`config.mk`:
```
export PLATFORM = ihp-sg13g2
export DESIGN_NAME = riscv_sw_debounce_flat
export DESIGN_NICKNAME = d
export VERILOG_FILES = /design/src/rtl/riscv_sw_debounce_if.sv /design/src/rtl/riscv_sw_debounce.sv /design/src/flat_wrapper.sv
export SDC_FILE = /design/constraint.sdc
export NUM_CORES = 1
export LEC_CHECK = 0
export BUFFER_PORTS_ARGS = -buffer_cell sg13g2_buf_2
export CAP_MARGIN = 30
export CORE_AREA = 18 18 171 250
export DETAILED_ROUTE_END_ITERATION = 8
export DIE_AREA = 0 0 189 268
export GPL_ROUTABILITY_DRIVEN = 1
export HOLD_SLACK_MARGIN = 0.08
export PLACE_DENSITY = 0.59
export REMOVE_ABC_BUFFERS = 1
export SLEW_MARGIN = 20
export SYNTH_ARGS = -nofsm -noshare
export SYNTH_HDL_FRONTEND = slang
export SYNTH_SLANG_ARGS = --single-unit
```
`constraint.sdc`:
```
create_clock -name clk -period 1.7 [get_ports clk]
set_input_delay 0.255 -clock clk [delete_from_list [all_inputs] [get_ports clk]]
set_output_delay 0.255 -clock clk [all_outputs]
set_load 0.005 [all_outputs]
```
`src/rtl/riscv_sw_debounce_if.sv`:
```
// Switch conditioning bus: raw pins in, debounced value, change strobe and tick out.
interface riscv_sw_debounce_if #(
  parameter int unsigned WIDTH = 24
);
  logic [WIDTH-1:0] sw_raw;
  logic [WIDTH-1:0] sw_out;
  logic             sw_change;
  logic             sample_tick;

  modport master (
    output sw_raw,
    input  sw_out,
    input  sw_change,
    input  sample_tick
  );

  modport slave (
    input  sw_raw,
    output sw_out,
    output sw_change,
    output sample_tick
  );
endinterface

```
`src/rtl/riscv_sw_debounce.sv`:
```
// Board switch conditioner: 2-flop synchroniser, shared sample prescaler,
// per-bit saturating-free debounce counters, and a 1-cycle change strobe.
module riscv_sw_debounce #(
  parameter int unsigned WIDTH          = 24,
  parameter int unsigned TICK_DIV       = 100000,
  parameter int unsigned STABLE_SAMPLES = 4
) (
  input logic                 clk,
  input logic                 rst,
  riscv_sw_debounce_if.slave  bus
);

  localparam int unsigned PW = (TICK_DIV > 1) ? $clog2(TICK_DIV) : 1;
  localparam int unsigned CW = $clog2(STABLE_SAMPLES) + 1;

  logic [WIDTH-1:0] sync1_q;
  logic [WIDTH-1:0] sync2_q;
  logic [PW-1:0]    presc_q;
  logic [PW-1:0]    presc_d;
  logic [CW-1:0]    cnt_q [WIDTH];
  logic [CW-1:0]    cnt_d [WIDTH];
  logic [WIDTH-1:0] sw_q;
  logic [WIDTH-1:0] sw_d;
  logic             change_q;
  logic             change_d;
  logic             tick;

  // Tick is decoded from the registered prescaler so it lines up with its count.
  always_comb begin
    tick    = (presc_q == PW'(TICK_DIV - 1));
    presc_d = tick ? '0 : presc_q + PW'(1);
  end

  // A sample matching the output cancels progress; S-1 prior mismatches plus this one flip.
  always_comb begin
    sw_d  = sw_q;
    cnt_d = cnt_q;
    if (tick) begin
      for (int i = 0; i < int'(WIDTH); i++) begin
        if (sync2_q[i] == sw_q[i]) begin
          cnt_d[i] = '0;
        end else if (cnt_q[i] == CW'(STABLE_SAMPLES - 1)) begin
          sw_d[i]  = sync2_q[i];
          cnt_d[i] = '0;
        end else begin
          cnt_d[i] = cnt_q[i] + CW'(1);
        end
      end
    end
    change_d = |(sw_d ^ sw_q);
  end

  always_ff @(posedge clk) begin
    if (rst) begin
      sync1_q  <= '0;
      sync2_q  <= '0;
      presc_q  <= '0;
      sw_q     <= '0;
      change_q <= 1'b0;
      for (int i = 0; i < int'(WIDTH); i++) begin
        cnt_q[i] <= '0;
      end
    end else begin
      sync1_q  <= bus.sw_raw;
      sync2_q  <= sync1_q;
      presc_q  <= presc_d;
      sw_q     <= sw_d;
      change_q <= change_d;
      for (int i = 0; i < int'(WIDTH); i++) begin
        cnt_q[i] <= cnt_d[i];
      end
    end
  end

  assign bus.sw_out      = sw_q;
  assign bus.sw_change   = change_q;
  assign bus.sample_tick = tick;

endmodule

```
`src/flat_wrapper.sv`:
```
// flat-port wrapper written by rule: the top's interface ports become plain ports
module riscv_sw_debounce_flat 
#(
  parameter int unsigned WIDTH          = 24,
  parameter int unsigned TICK_DIV       = 100000,
  parameter int unsigned STABLE_SAMPLES = 4
)
  (clk, rst, bus_sw_raw, bus_sw_out, bus_sw_change, bus_sample_tick);
  riscv_sw_debounce_if #(.WIDTH(WIDTH)) bus_i ();
  input logic clk;
  input logic rst;
  input wire logic [$bits(bus_i.sw_raw)-1:0] bus_sw_raw;
  output wire logic [$bits(bus_i.sw_out)-1:0] bus_sw_out;
  output wire logic [$bits(bus_i.sw_change)-1:0] bus_sw_change;
  output wire logic [$bits(bus_i.sample_tick)-1:0] bus_sample_tick;
  assign bus_i.sw_raw = bus_sw_raw;
  assign bus_sw_out = bus_i.sw_out;
  assign bus_sw_change = bus_i.sw_change;
  assign bus_sample_tick = bus_i.sample_tick;
  riscv_sw_debounce #(.WIDTH(WIDTH), .TICK_DIV(TICK_DIV), .STABLE_SAMPLES(STABLE_SAMPLES)) u_core (.clk(clk), .rst(rst), .bus(bus_i));
endmodule
```
==> metrics, run 1 <==
outcome finished with violations; failing checks max-fanout violations; largest stage delay on the critical path 0.22 ns; Clock Sinks 162; worst-case clock buffer depth 3; Die W 189 um; 1st-iter DRT viols 293; Cell Chain, Critical Path and4_2 -> and2_2 -> nand3_1 -> buf_2 -> inv_16 -> buf_16 -> buf_8; tapcells inserted 0; P_leak 1200 nW; Hold Path Sink u_core.sync1_q[21]$_SDFF_PP0_; hold depth 3; CTS root buf buf_8; CTS Buf Count 49; Layout area overhead 26.2%; sw frac 14.6%; Yosys warning total 1; syn_area_per_cell 17.7 um2; startpoint types register; unrepaired setup endpoints after global routing true; Top delay family on crit path simple AND/OR/NAND/NOR gates; CTS tree done; Core ar. 35200 um2; H-tree lvl count 5; Detail Route Antenna Nets 0; Max Cap Violations 0; worst skew pair latency 0.38 ns; Antenna Diode Count 0; Mapped Cells 779; DP HPWL 15200 um; path length in cells of the critical path 7; Worst Max-Slew Pin Slew 0.320 ns; synth unique cells 30; Die Height 268 um; hold crit path type primary input to register; reg2reg setup slack 0.14 ns; drt first pass iters 4; DRC Markers 0; final period utilization 94.5%; area of the multi-input gates 5000 um2; IO Port Bufs 51; drt wl/cell 19.4 um; Buf/Inv on CP 4; clock share of power 42.6%; Total Power 9.50 mW; max-fanout violation count 1; initial antenna violation count 0; register area share after synthesis 57.5%; Sequential Power Share 55.1%; Final #Nets 1119; reg2reg path depth 9; mapped cell area 13800 um2; Reg-to-Reg Start u_core.presc_q[0]$_SDFF_PP0_; Final Hold Fails 0; number of global-route vias before repair 5787; Int Pwr 8.12 mW; clk slew on worst S/H paths 0.03 ns; Worst path slowest cell and4_2; FMAX 0.623 GHz; # setup viols final 0; initial core utilization 39.2%; routed vias 5709; Worst Skew 0.0113 ns; all-layer global routing usage 5.84%; total length of routed wires 21200 um; DIE AREA 50700 um2; Fillers 2046; Site Rows 61; Critical Path End Type output port; first-pass GRT wire length 34900 um; global route total overflow 0; Peak VDD IR 0.0100 V; switching power 1.39 mW; Crit Path Category register to output port; storage element area 7940 um2; setup TNS 0 ns; HP Start rst; WHS 0.222 ns; combinational power share 2.2%; CP arrival 1.35 ns; placer congestion estimate 0.474; proportion of layout cells with a drive suffix above 1 11.3%; Rel. slew slack 87.2%; Via density 5.22; I/O pins 52; max-slew violations 0; R2R Path End u_core.cnt_q[64]$_SDFFE_PP0P_; CP Data Required Time 1.44 ns; crit path time final 1.61 ns; largest net degree at the start of global routing 17; post-synthesis register bit count 162; critical path fanouts, max 8; pwr dens 546 nW/um2; Final Core Density 49.5%
## synthesized netlist by cell type
master | number | area, um2
nand2b_2 | 1 | 14.5
a22oi_1 | 2 | 21.7
inv_1 | 57 | 310
dfrbpq_1 | 162 | 7940
inv_16 | 1 | 34.5
or2_1 | 1 | 9.07
tiehi | 1 | 7.26
buf_2 | 1 | 9.07
a21oi_1 | 96 | 871
nor2_1 | 48 | 348
xor2_1 | 26 | 377
buf_4 | 10 | 145
and4_1 | 9 | 131
nand2b_1 | 13 | 118
and2_2 | 1 | 10.9
xnor2_1 | 16 | 232
nor4_1 | 8 | 87.1
o21ai_1 | 48 | 435
nor2b_1 | 79 | 717
nand3_1 | 27 | 245
and2_1 | 1 | 9.07
buf_8 | 8 | 189
or4_1 | 2 | 29.0
nor3_1 | 33 | 299
mux2_1 | 3 | 54.4
nand2_1 | 57 | 414
nand3b_1 | 23 | 292
buf_1 | 19 | 138
buf_16 | 1 | 45.4
nand4_1 | 25 | 272
## power groups by stage
stage	Clock, mW	Sequential [mW]	Combinational, mW
after floorplan	0	5.28	0.0991
after global placement	0	5.28	0.175
after detailed placement	0	5.28	0.175
after CTS	4.13	5.24	0.209
after global routing	4.31	5.24	0.243
final	4.05	5.24	0.213
## kinds of logic after synthesis
kind of cell           synth area share (%)
flip-flops                             57.5
other                                0.0526
buffers and inverters                  6.31
multiplexers                          0.394
XOR/XNOR                               4.42
AND/OR/NAND/NOR                        21.7
AO/OA/AOI/OAI                          9.62
## area by class of cell
class | count | share of cell area [%]
Clock buffer | 49 | 8.63
Clock inverter | 2 | 0.0625
Inverter | 58 | 1.98
Multi-Input combinational cell | 519 | 28.7
Sequential cell | 162 | 45.6
Tie cell | 162 | 6.75
Timing Repair Buffer | 141 | 8.25
## cell usage in the layout, fill, tap and decap left out
cell           instances
xnor2_1               16
buf_16                17
nand2b_2               1
nand4_1               25
buf_2                 60
and2_2                 1
nand2_1               56
buf_8                 36
inv_16                 1
nand3b_1              23
and2_1                 1
nand3_1               27
nor2b_1               79
nor3_1                33
nor2_1                48
nor4_2                 1
or4_1                  2
and4_1                 8
and4_2                 1
buf_1                 53
a21oi_1               96
nand2_2                1
mux2_1                 3
a22oi_1                2
nand2b_1              13
tiehi                162
o21ai_1               48
dfrbpq_2               4
dlygate4sd3_1         24
nor4_1                 7
xor2_1                26
dfrbpq_1             158
inv_1                 59
or2_1                  1
## through the flow
step	worst slack, ns	instances	area, um2
floorplan	-1.68	901	14400
global placement	0.207	1010	15400
detailed placement	0.165	1010	15400
CTS	0.00159	1089	17300
global route	-0.0107	1093	17400
finish	0.0943	1093	17400
## worst max-delay path by stage
stage | from | endpoint | slack (ns)
after CTS | u_core.presc_q[1]$_SDFF_PP0_ | bus_sample_tick | 0.002
after floorplan | u_core.presc_q[0]$_SDFF_PP0_ | u_core.cnt_q[42]$_SDFFE_PP0P_ | -1.68
after global placement | u_core.presc_q[0]$_SDFF_PP0_ | u_core.bus.sw_out[5]$_SDFF_PP0_ | 0.21
after global routing | u_core.presc_q[0]$_SDFF_PP0_ | bus_sample_tick | -0.01
final | u_core.presc_q[0]$_SDFF_PP0_ | bus_sample_tick | 0.09
after detailed placement | u_core.presc_q[0]$_SDFF_PP0_ | u_core.bus.sw_out[5]$_SDFF_PP0_ | 0.17
## registers in the layout, indices dropped and copies added (netlist names)
register	count
u_core.sync2_q	24
u_core.cnt_q	72
u_core.presc_q	17
u_core.bus.sw_out	24
u_core.bus.sw_change	1
u_core.sync1_q	24
## timing repair
action,4_1_cts,5_1_grt
endpoints found under the setup margin,1,36
gates resized for setup,6,12
pin swaps,1,2
cloned,0,0
setup buffers,4,6
hold buffers,24,0
hold endpoints to repair,24,0
## metal layers
metal / vias up / track usage (%) / wire, um / share of wire (%)
Metal5: - / 0 / 0 / 0
Metal4: 0 / 0 / 261 / 1.2
Metal3: 51 / 8.35 / 8350 / 39
Metal2: 2437 / 15.9 / 12600 / 59
Metal1: 3221 / - / - / -
## worst min-delay path, delay by kind of cell
kind | cells | cell delay [ns]
buf+inv | 2 | 0.26
simple gates | 1 | 0.04
No activity file was read; power rests on OpenSTA's default activity.
==> run 2: changes to the inputs <==
--- a/config.mk
+++ b/config.mk
@@ -7,9 +7,9 @@
 export LEC_CHECK = 0
 export BUFFER_PORTS_ARGS = -buffer_cell sg13g2_buf_2
 export CAP_MARGIN = 30
-export CORE_AREA = 18 18 171 250
+export CORE_AREA = 20 20 173 252
 export DETAILED_ROUTE_END_ITERATION = 8
-export DIE_AREA = 0 0 189 268
+export DIE_AREA = 0 0 193 272
 export GPL_ROUTABILITY_DRIVEN = 1
 export HOLD_SLACK_MARGIN = 0.08
 export PLACE_DENSITY = 0.59
==> run 2 against run 1 <==
The run still ends with max-fanout violations unresolved. Sequential cell count unchanged. Clock skew is 0.0049 ns lower. Cell count about the same. Core utilization rose by 0.70 points. Die area rose by 3.6%. Final area fell by 0.25%. Non-clock buffer count is 1 lower. Worst setup slack improved by 0.022 ns. Maximum frequency up 1.4%. Clock power is 1% lower. Sequential share of layout area increased by 0.094 points. Critical path type unchanged. Highest routed layer unchanged.
==> metrics, run 2 (synthesis gave the netlist of run 1 again) <==
Critical Path End Type output port (unchanged); leading cell type in the layout, fill and taps excluded tiehi (unchanged); Top delay family on crit path simple AND/OR/NAND/NOR gates (unchanged); Site Rows 60 (was 61); Layout area overhead 25.9% (was 26.2%); Die W 193 um (was 189 um); Fillers 2008 (was 2046); DP HPWL 15500 um (was 15200 um); largest reg by FF count u_core.cnt_q (unchanged); H-tree lvl count 5 (unchanged); most frequent cells in the layout tiehi, dfrbpq_1, a21oi_1 (unchanged); total length of routed wires 21100 um (was 21200 um); Clock Sinks 162 (unchanged); largest stage delay on the critical path 0.20 ns (was 0.22 ns); DIE AREA 52500 um2 (was 50700 um2); worst-case clock buffer depth 3 (unchanged); path length in cells of the critical path 7 (unchanged); first-pass GRT wire length 34600 um (was 34900 um); storage element area 7940 um2 (about the same); pwr dens 545 nW/um2 (was 546 nW/um2); crit path from u_core.presc_q[2]$_SDFF_PP0_ (was u_core.presc_q[0]$_SDFF_PP0_); Reg-to-Reg Start u_core.presc_q[2]$_SDFF_PP0_ (was u_core.presc_q[0]$_SDFF_PP0_); Detail Route Antenna Nets 0 (unchanged); CP arrival 1.33 ns (was 1.35 ns); reg2reg path depth 9 (unchanged); CP Data Required Time 1.44 ns (about the same); drt first pass iters 4 (unchanged); drt wl/cell 19.4 um (about the same); # setup viols final 0 (unchanged); initial antenna violation count 0 (unchanged); Critical Path End bus_sample_tick (unchanged); worst skew pair latency 0.37 ns (was 0.38 ns); FMAX 0.632 GHz (was 0.623 GHz); routed vias 5720 (was 5709); Metal4 Wirelength 299 um (was 261 um); Worst path slowest cell dfrbpq_1 (was and4_2); 1st-iter DRT viols 228 (was 293); Core ar. 34600 um2 (was 35200 um2); Crit Path Category register to output port (unchanged); CTS root buf buf_8 (unchanged); placer congestion estimate 0.481 (was 0.474); max-slew violations 0 (unchanged); Rel. slew slack 86.8% (was 87.2%); CTS Buf Count 49 (unchanged); critical path fanouts, max 8 (unchanged); largest net degree at the start of global routing 17 (unchanged); Final #Nets 1118 (was 1119); reg2reg setup slack 0.23 ns (was 0.14 ns); hold crit path type register to register (was primary input to register); clk slew on worst S/H paths 0.02 ns (was 0.03 ns); startpoint types register (unchanged); Antenna Diode Count 0 (unchanged); CTS tree done (unchanged); failing checks max-fanout violations (unchanged); crit path time final 1.58 ns (was 1.61 ns); proportion of layout cells with a drive suffix above 1 10.8% (was 11.3%); Final Core Density 50.2% (was 49.5%); Worst Max-Slew Pin Slew 0.330 ns (was 0.320 ns); final period utilization 93.1% (was 94.5%); max-fanout violation count 1 (unchanged); IO Port Bufs 51 (unchanged); max reg flops 72 (unchanged); I/O pins 52 (unchanged); tapcells inserted 0 (unchanged); Peak VDD IR 0.00966 V (was 0.0100 V); Final Hold Fails 0 (unchanged); all-layer global routing usage 5.63% (was 5.84%); wire length on Metal3 7790 um (was 8350 um); Metal2 wire length 13000 um (was 12600 um); DRC Markers 0 (unchanged); outcome finished with violations (unchanged); R2R Path End u_core.cnt_q[34]$_SDFFE_PP0P_ (was u_core.cnt_q[64]$_SDFFE_PP0P_); global route total overflow 0 (unchanged); area of the multi-input gates 5010 um2 (was 5000 um2); P_leak 1170 nW (was 1200 nW); Buf/Inv on CP 4 (unchanged); Via density 5.24 (was 5.22); Worst Skew 0.00644 ns (was 0.0113 ns); setup TNS 0 ns (unchanged); initial core utilization 39.9% (was 39.2%); Die Height 272 um (was 268 um); Cell Chain, Critical Path and4_1 -> and2_2 -> nand3_1 -> buf_8 -> inv_16 -> buf_4 -> buf_2 (was and4_2 -> and2_2 -> nand3_1 -> buf_2 -> inv_16 -> buf_16 -> buf_8); Max Cap Violations 0 (unchanged); number of global-route vias before repair 5661 (was 5787)
-- run 2: worst min path at each step --
stage                                  start                            end  depth (start not counted)
6_report       u_core.sync1_q[15]$_SDFF_PP0_  u_core.sync2_q[15]$_SDFF_PP0_                          1
5_1_grt        u_core.sync1_q[15]$_SDFF_PP0_  u_core.sync2_q[15]$_SDFF_PP0_                          1
4_1_cts                                  rst  u_core.cnt_q[48]$_SDFFE_PP0P_                          2
3_5_place_dp   u_core.sync1_q[15]$_SDFF_PP0_  u_core.sync2_q[15]$_SDFF_PP0_                          1
3_3_place_gp   u_core.sync1_q[19]$_SDFF_PP0_  u_core.sync2_q[19]$_SDFF_PP0_                          1
2_1_floorplan   u_core.sync1_q[0]$_SDFF_PP0_   u_core.sync2_q[0]$_SDFF_PP0_                          1
-- run 2: layout make-up --
type	count	area share, %
Clock buffer	49	8.66
Clock inverter	2	0.0627
Inverter	58	1.98
Multi-Input combinational cell	519	28.9
Sequential cell	162	45.7
Tie cell	162	6.77
Timing Repair Buffer	140	7.99
-- run 2: metrics by stage --
| step | hold slack [ns] | worst slack [ns] | area [um2] | instances | power, mW |
|---|---|---|---|---|---|
| final | 0.251 | 0.117 | 17400 | 1092 | 9.47 |
| after floorplan | 0.243 | -1.68 | 14400 | 901 | 5.37 |
| after detailed placement | 0.248 | 0.205 | 15400 | 1013 | 5.46 |
| after global placement | 0.248 | 0.242 | 15400 | 1013 | 5.45 |
| after global routing | 0.258 | -0.00390 | 17400 | 1092 | 9.73 |
| after CTS | 0.0867 | 0.00596 | 17300 | 1089 | 9.53 |
-- run 2: repair_timing --
item,CTS,global route
setup endpoints to repair,1,1
setup buffers,1,2
hold buffers,24,1
resized for setup,1,7
pin swaps,1,1
hold endpoints to repair,24,1
-- run 2: metal layers --
layer | vias up | global-route usage (%) | share of wire [%]
Metal5 | - | 0 | 0
Metal4 | 0 | 0.00847 | 1.4
Metal3 | 65 | 7.52 | 37
Metal2 | 2421 | 15.9 | 62
Metal1 | 3234 | - | -
-- run 2: power breakdown --
part	switching (mW)	internal (mW)	total, mW
logic	0.113	0.100	0.214
clock network	1.22	2.79	4.01
registers	0.0160	5.22	5.24
total	1.35	8.11	9.47
==> run 3: changes to the inputs <==
--- a/config.mk
+++ b/config.mk
@@ -13,6 +13,7 @@
 export GPL_ROUTABILITY_DRIVEN = 1
 export HOLD_SLACK_MARGIN = 0.08
 export PLACE_DENSITY = 0.59
+export RECOVER_POWER = 100
 export REMOVE_ABC_BUFFERS = 1
 export SLEW_MARGIN = 20
 export SYNTH_ARGS = -nofsm -noshare
==> run 3 against run 2 <==
Worst setup slack improved by 0.0017 ns. Clock skew fell by 0.0010 ns. Via count fell by 0.56%. Clock-buffer cell count did not move. Final area fell by 0.44%. Non-clock buffer count did not move. Clock power barely moved. Combinational power barely moved. Cell count did not move. The flow still finishes with violations (max-fanout violations). First-iteration DRC count fell by 7.0%.
==> metrics, run 3 (synthesis gave the netlist of run 1 again) <==
global route total overflow 0 (unchanged); Inst Count DP 1013 (unchanged); initial antenna violation count 0 (unchanged); Layout area overhead 25.3% (was 25.9%); CP arrival 1.33 ns (about the same); initial core utilization 39.9% (unchanged); Die Height 272 um (unchanged); CP Data Required Time 1.44 ns (about the same); total length of routed wires 21200 um (was 21100 um); Worst path slowest cell dfrbpq_1 (unchanged); Top delay family on crit path simple AND/OR/NAND/NOR gates (unchanged); DIE AREA 52500 um2 (unchanged); all-layer global routing usage 5.63% (unchanged); wire length on Metal3 7760 um (was 7790 um); critical path fanouts, max 8 (unchanged); Metal4 Wirelength 276 um (was 299 um); Worst Skew 0.00542 ns (was 0.00644 ns); highest metal used Metal4 (unchanged); IO Port Bufs 51 (unchanged); final period utilization 93.0% (was 93.1%); Placement Cell Area 15400 um2 (unchanged); H-tree lvl count 5 (unchanged); failing checks max-fanout violations (unchanged); Final Hold Fails 0 (unchanged); Crit Path Category register to output port (unchanged); design area 17300 um2 (was 17400 um2); Final #Nets 1118 (unchanged); Buf/Inv on CP 4 (unchanged); DP HPWL 15500 um (unchanged); largest reg by FF count u_core.cnt_q (unchanged); max-slew violations 0 (unchanged); Rel. slew slack 86.8% (about the same); Metal2 wire length 13100 um (was 13000 um); leading cell type in the layout, fill and taps excluded tiehi (unchanged); tapcells inserted 0 (unchanged); Clock Sinks 162 (unchanged); DRC Markers 0 (unchanged); Core ar. 34600 um2 (unchanged); worst skew pair latency 0.37 ns (about the same); Antenna Diode Count 0 (unchanged); startpoint types register (unchanged); placer congestion estimate 0.481 (unchanged); number of global-route vias before repair 5661 (unchanged); max reg flops 72 (unchanged); FMAX 0.632 GHz (about the same); first-pass GRT wire length 34600 um (unchanged); CTS Buf Count 49 (unchanged); reg2reg setup slack 0.16 ns (was 0.23 ns); final setup margin 0.118 ns (was 0.117 ns); non-filler instance count after layout 1092 (unchanged); Critical Path End Type output port (unchanged); Final Core Density 50.0% (was 50.2%); CTS tree done (unchanged); WHS 0.251 ns (about the same); Detail Route Antenna Nets 0 (unchanged); proportion of layout cells with a drive suffix above 1 7.88% (was 10.8%); largest net degree at the start of global routing 17 (unchanged); drt wl/cell 19.4 um (about the same); Max Cap Violations 0 (unchanged); Via density 5.21 (was 5.24); 1st-iter DRT viols 212 (was 228); worst-case clock buffer depth 3 (unchanged); P_leak 1170 nW (about the same); Total Power 9.46 mW (was 9.47 mW); max-fanout violation count 1 (unchanged); outcome finished with violations (unchanged); Peak VDD IR 0.00966 V (about the same); Worst Max-Slew Pin Slew 0.332 ns (was 0.330 ns); setup TNS 0 ns (unchanged); Fillers 2022 (was 2008); largest stage delay on the critical path 0.20 ns (about the same); pwr dens 547 nW/um2 (was 545 nW/um2); Die W 193 um (unchanged); clk slew on worst S/H paths 0.02 ns (about the same); most frequent cells in the layout tiehi, dfrbpq_1, a21oi_1 (unchanged); hold crit path type register to register (unchanged); CTS root buf buf_8 (unchanged); # setup viols final 0 (unchanged); crit path time final 1.58 ns (about the same); Site Rows 60 (unchanged); Place WS 0.205 ns (unchanged); I/O pins 52 (unchanged); routed vias 5688 (was 5720); Cell Chain, Critical Path and4_1 -> and2_2 -> nand3_1 -> buf_8 -> inv_16 -> buf_4 -> buf_2 (unchanged); drt first pass iters 4 (unchanged)
[run 3: path summary, 6_finish.rpt]
| check | depth (start not counted) | endpoint | from |
|---|---|---|---|
| max | 7 | bus_sample_tick | u_core.presc_q[2]$_SDFF_PP0_ |
| min | 1 | u_core.sync2_q[15]$_SDFF_PP0_ | u_core.sync1_q[15]$_SDFF_PP0_ |
| min reg2reg | 1 | u_core.sync2_q[15]$_SDFF_PP0_ | u_core.sync1_q[15]$_SDFF_PP0_ |
| max reg2reg | 9 | u_core.cnt_q[13]$_SDFFE_PP0P_ | u_core.presc_q[2]$_SDFF_PP0_ |
[run 3: where the power goes]
group	switching, mW	internal (mW)	total [mW]
sequential	0.0159	5.22	5.24
combinational	0.113	0.0987	0.212
clock	1.22	2.79	4.01
[run 3: layer usage]
metal / GRT usage [%] / vias to the layer above
Metal2: 15.9 / 2403
Metal1: - / 3228
Metal4: 0.00847 / 0
Metal5: 0 / -
Metal3: 7.52 / 57
[run 3: final cells by class]
cell class | count | area, um2 | area share, %
inverters | 58 | 345 | 1.99
tie cells | 162 | 1180 | 6.80
multi-input cells | 519 | 5010 | 28.9
clock inverters | 2 | 10.9 | 0.0629
repair buffers | 140 | 1320 | 7.61
clock buffers | 49 | 1500 | 8.69
flip-flops and latches | 162 | 7940 | 45.9
[run 3: what timing repair did]
item,in CTS,in global routing
hold buffers,24,1
setup endpoints to repair,1,1
cloned,0,0
setup buffers,1,2
endpoints found under the hold margin,24,1
resized for setup,1,7
pin swaps,1,1
[run 3: worst register-to-register path, delay by kind of cell (launching register included)]
kind                   cells  stage delay (ns)
buffers and inverters      4             0.55
DFF                        1             0.20
and+or+nand+nor            4             0.56
AOI/OAI and AO/OA          1             0.10
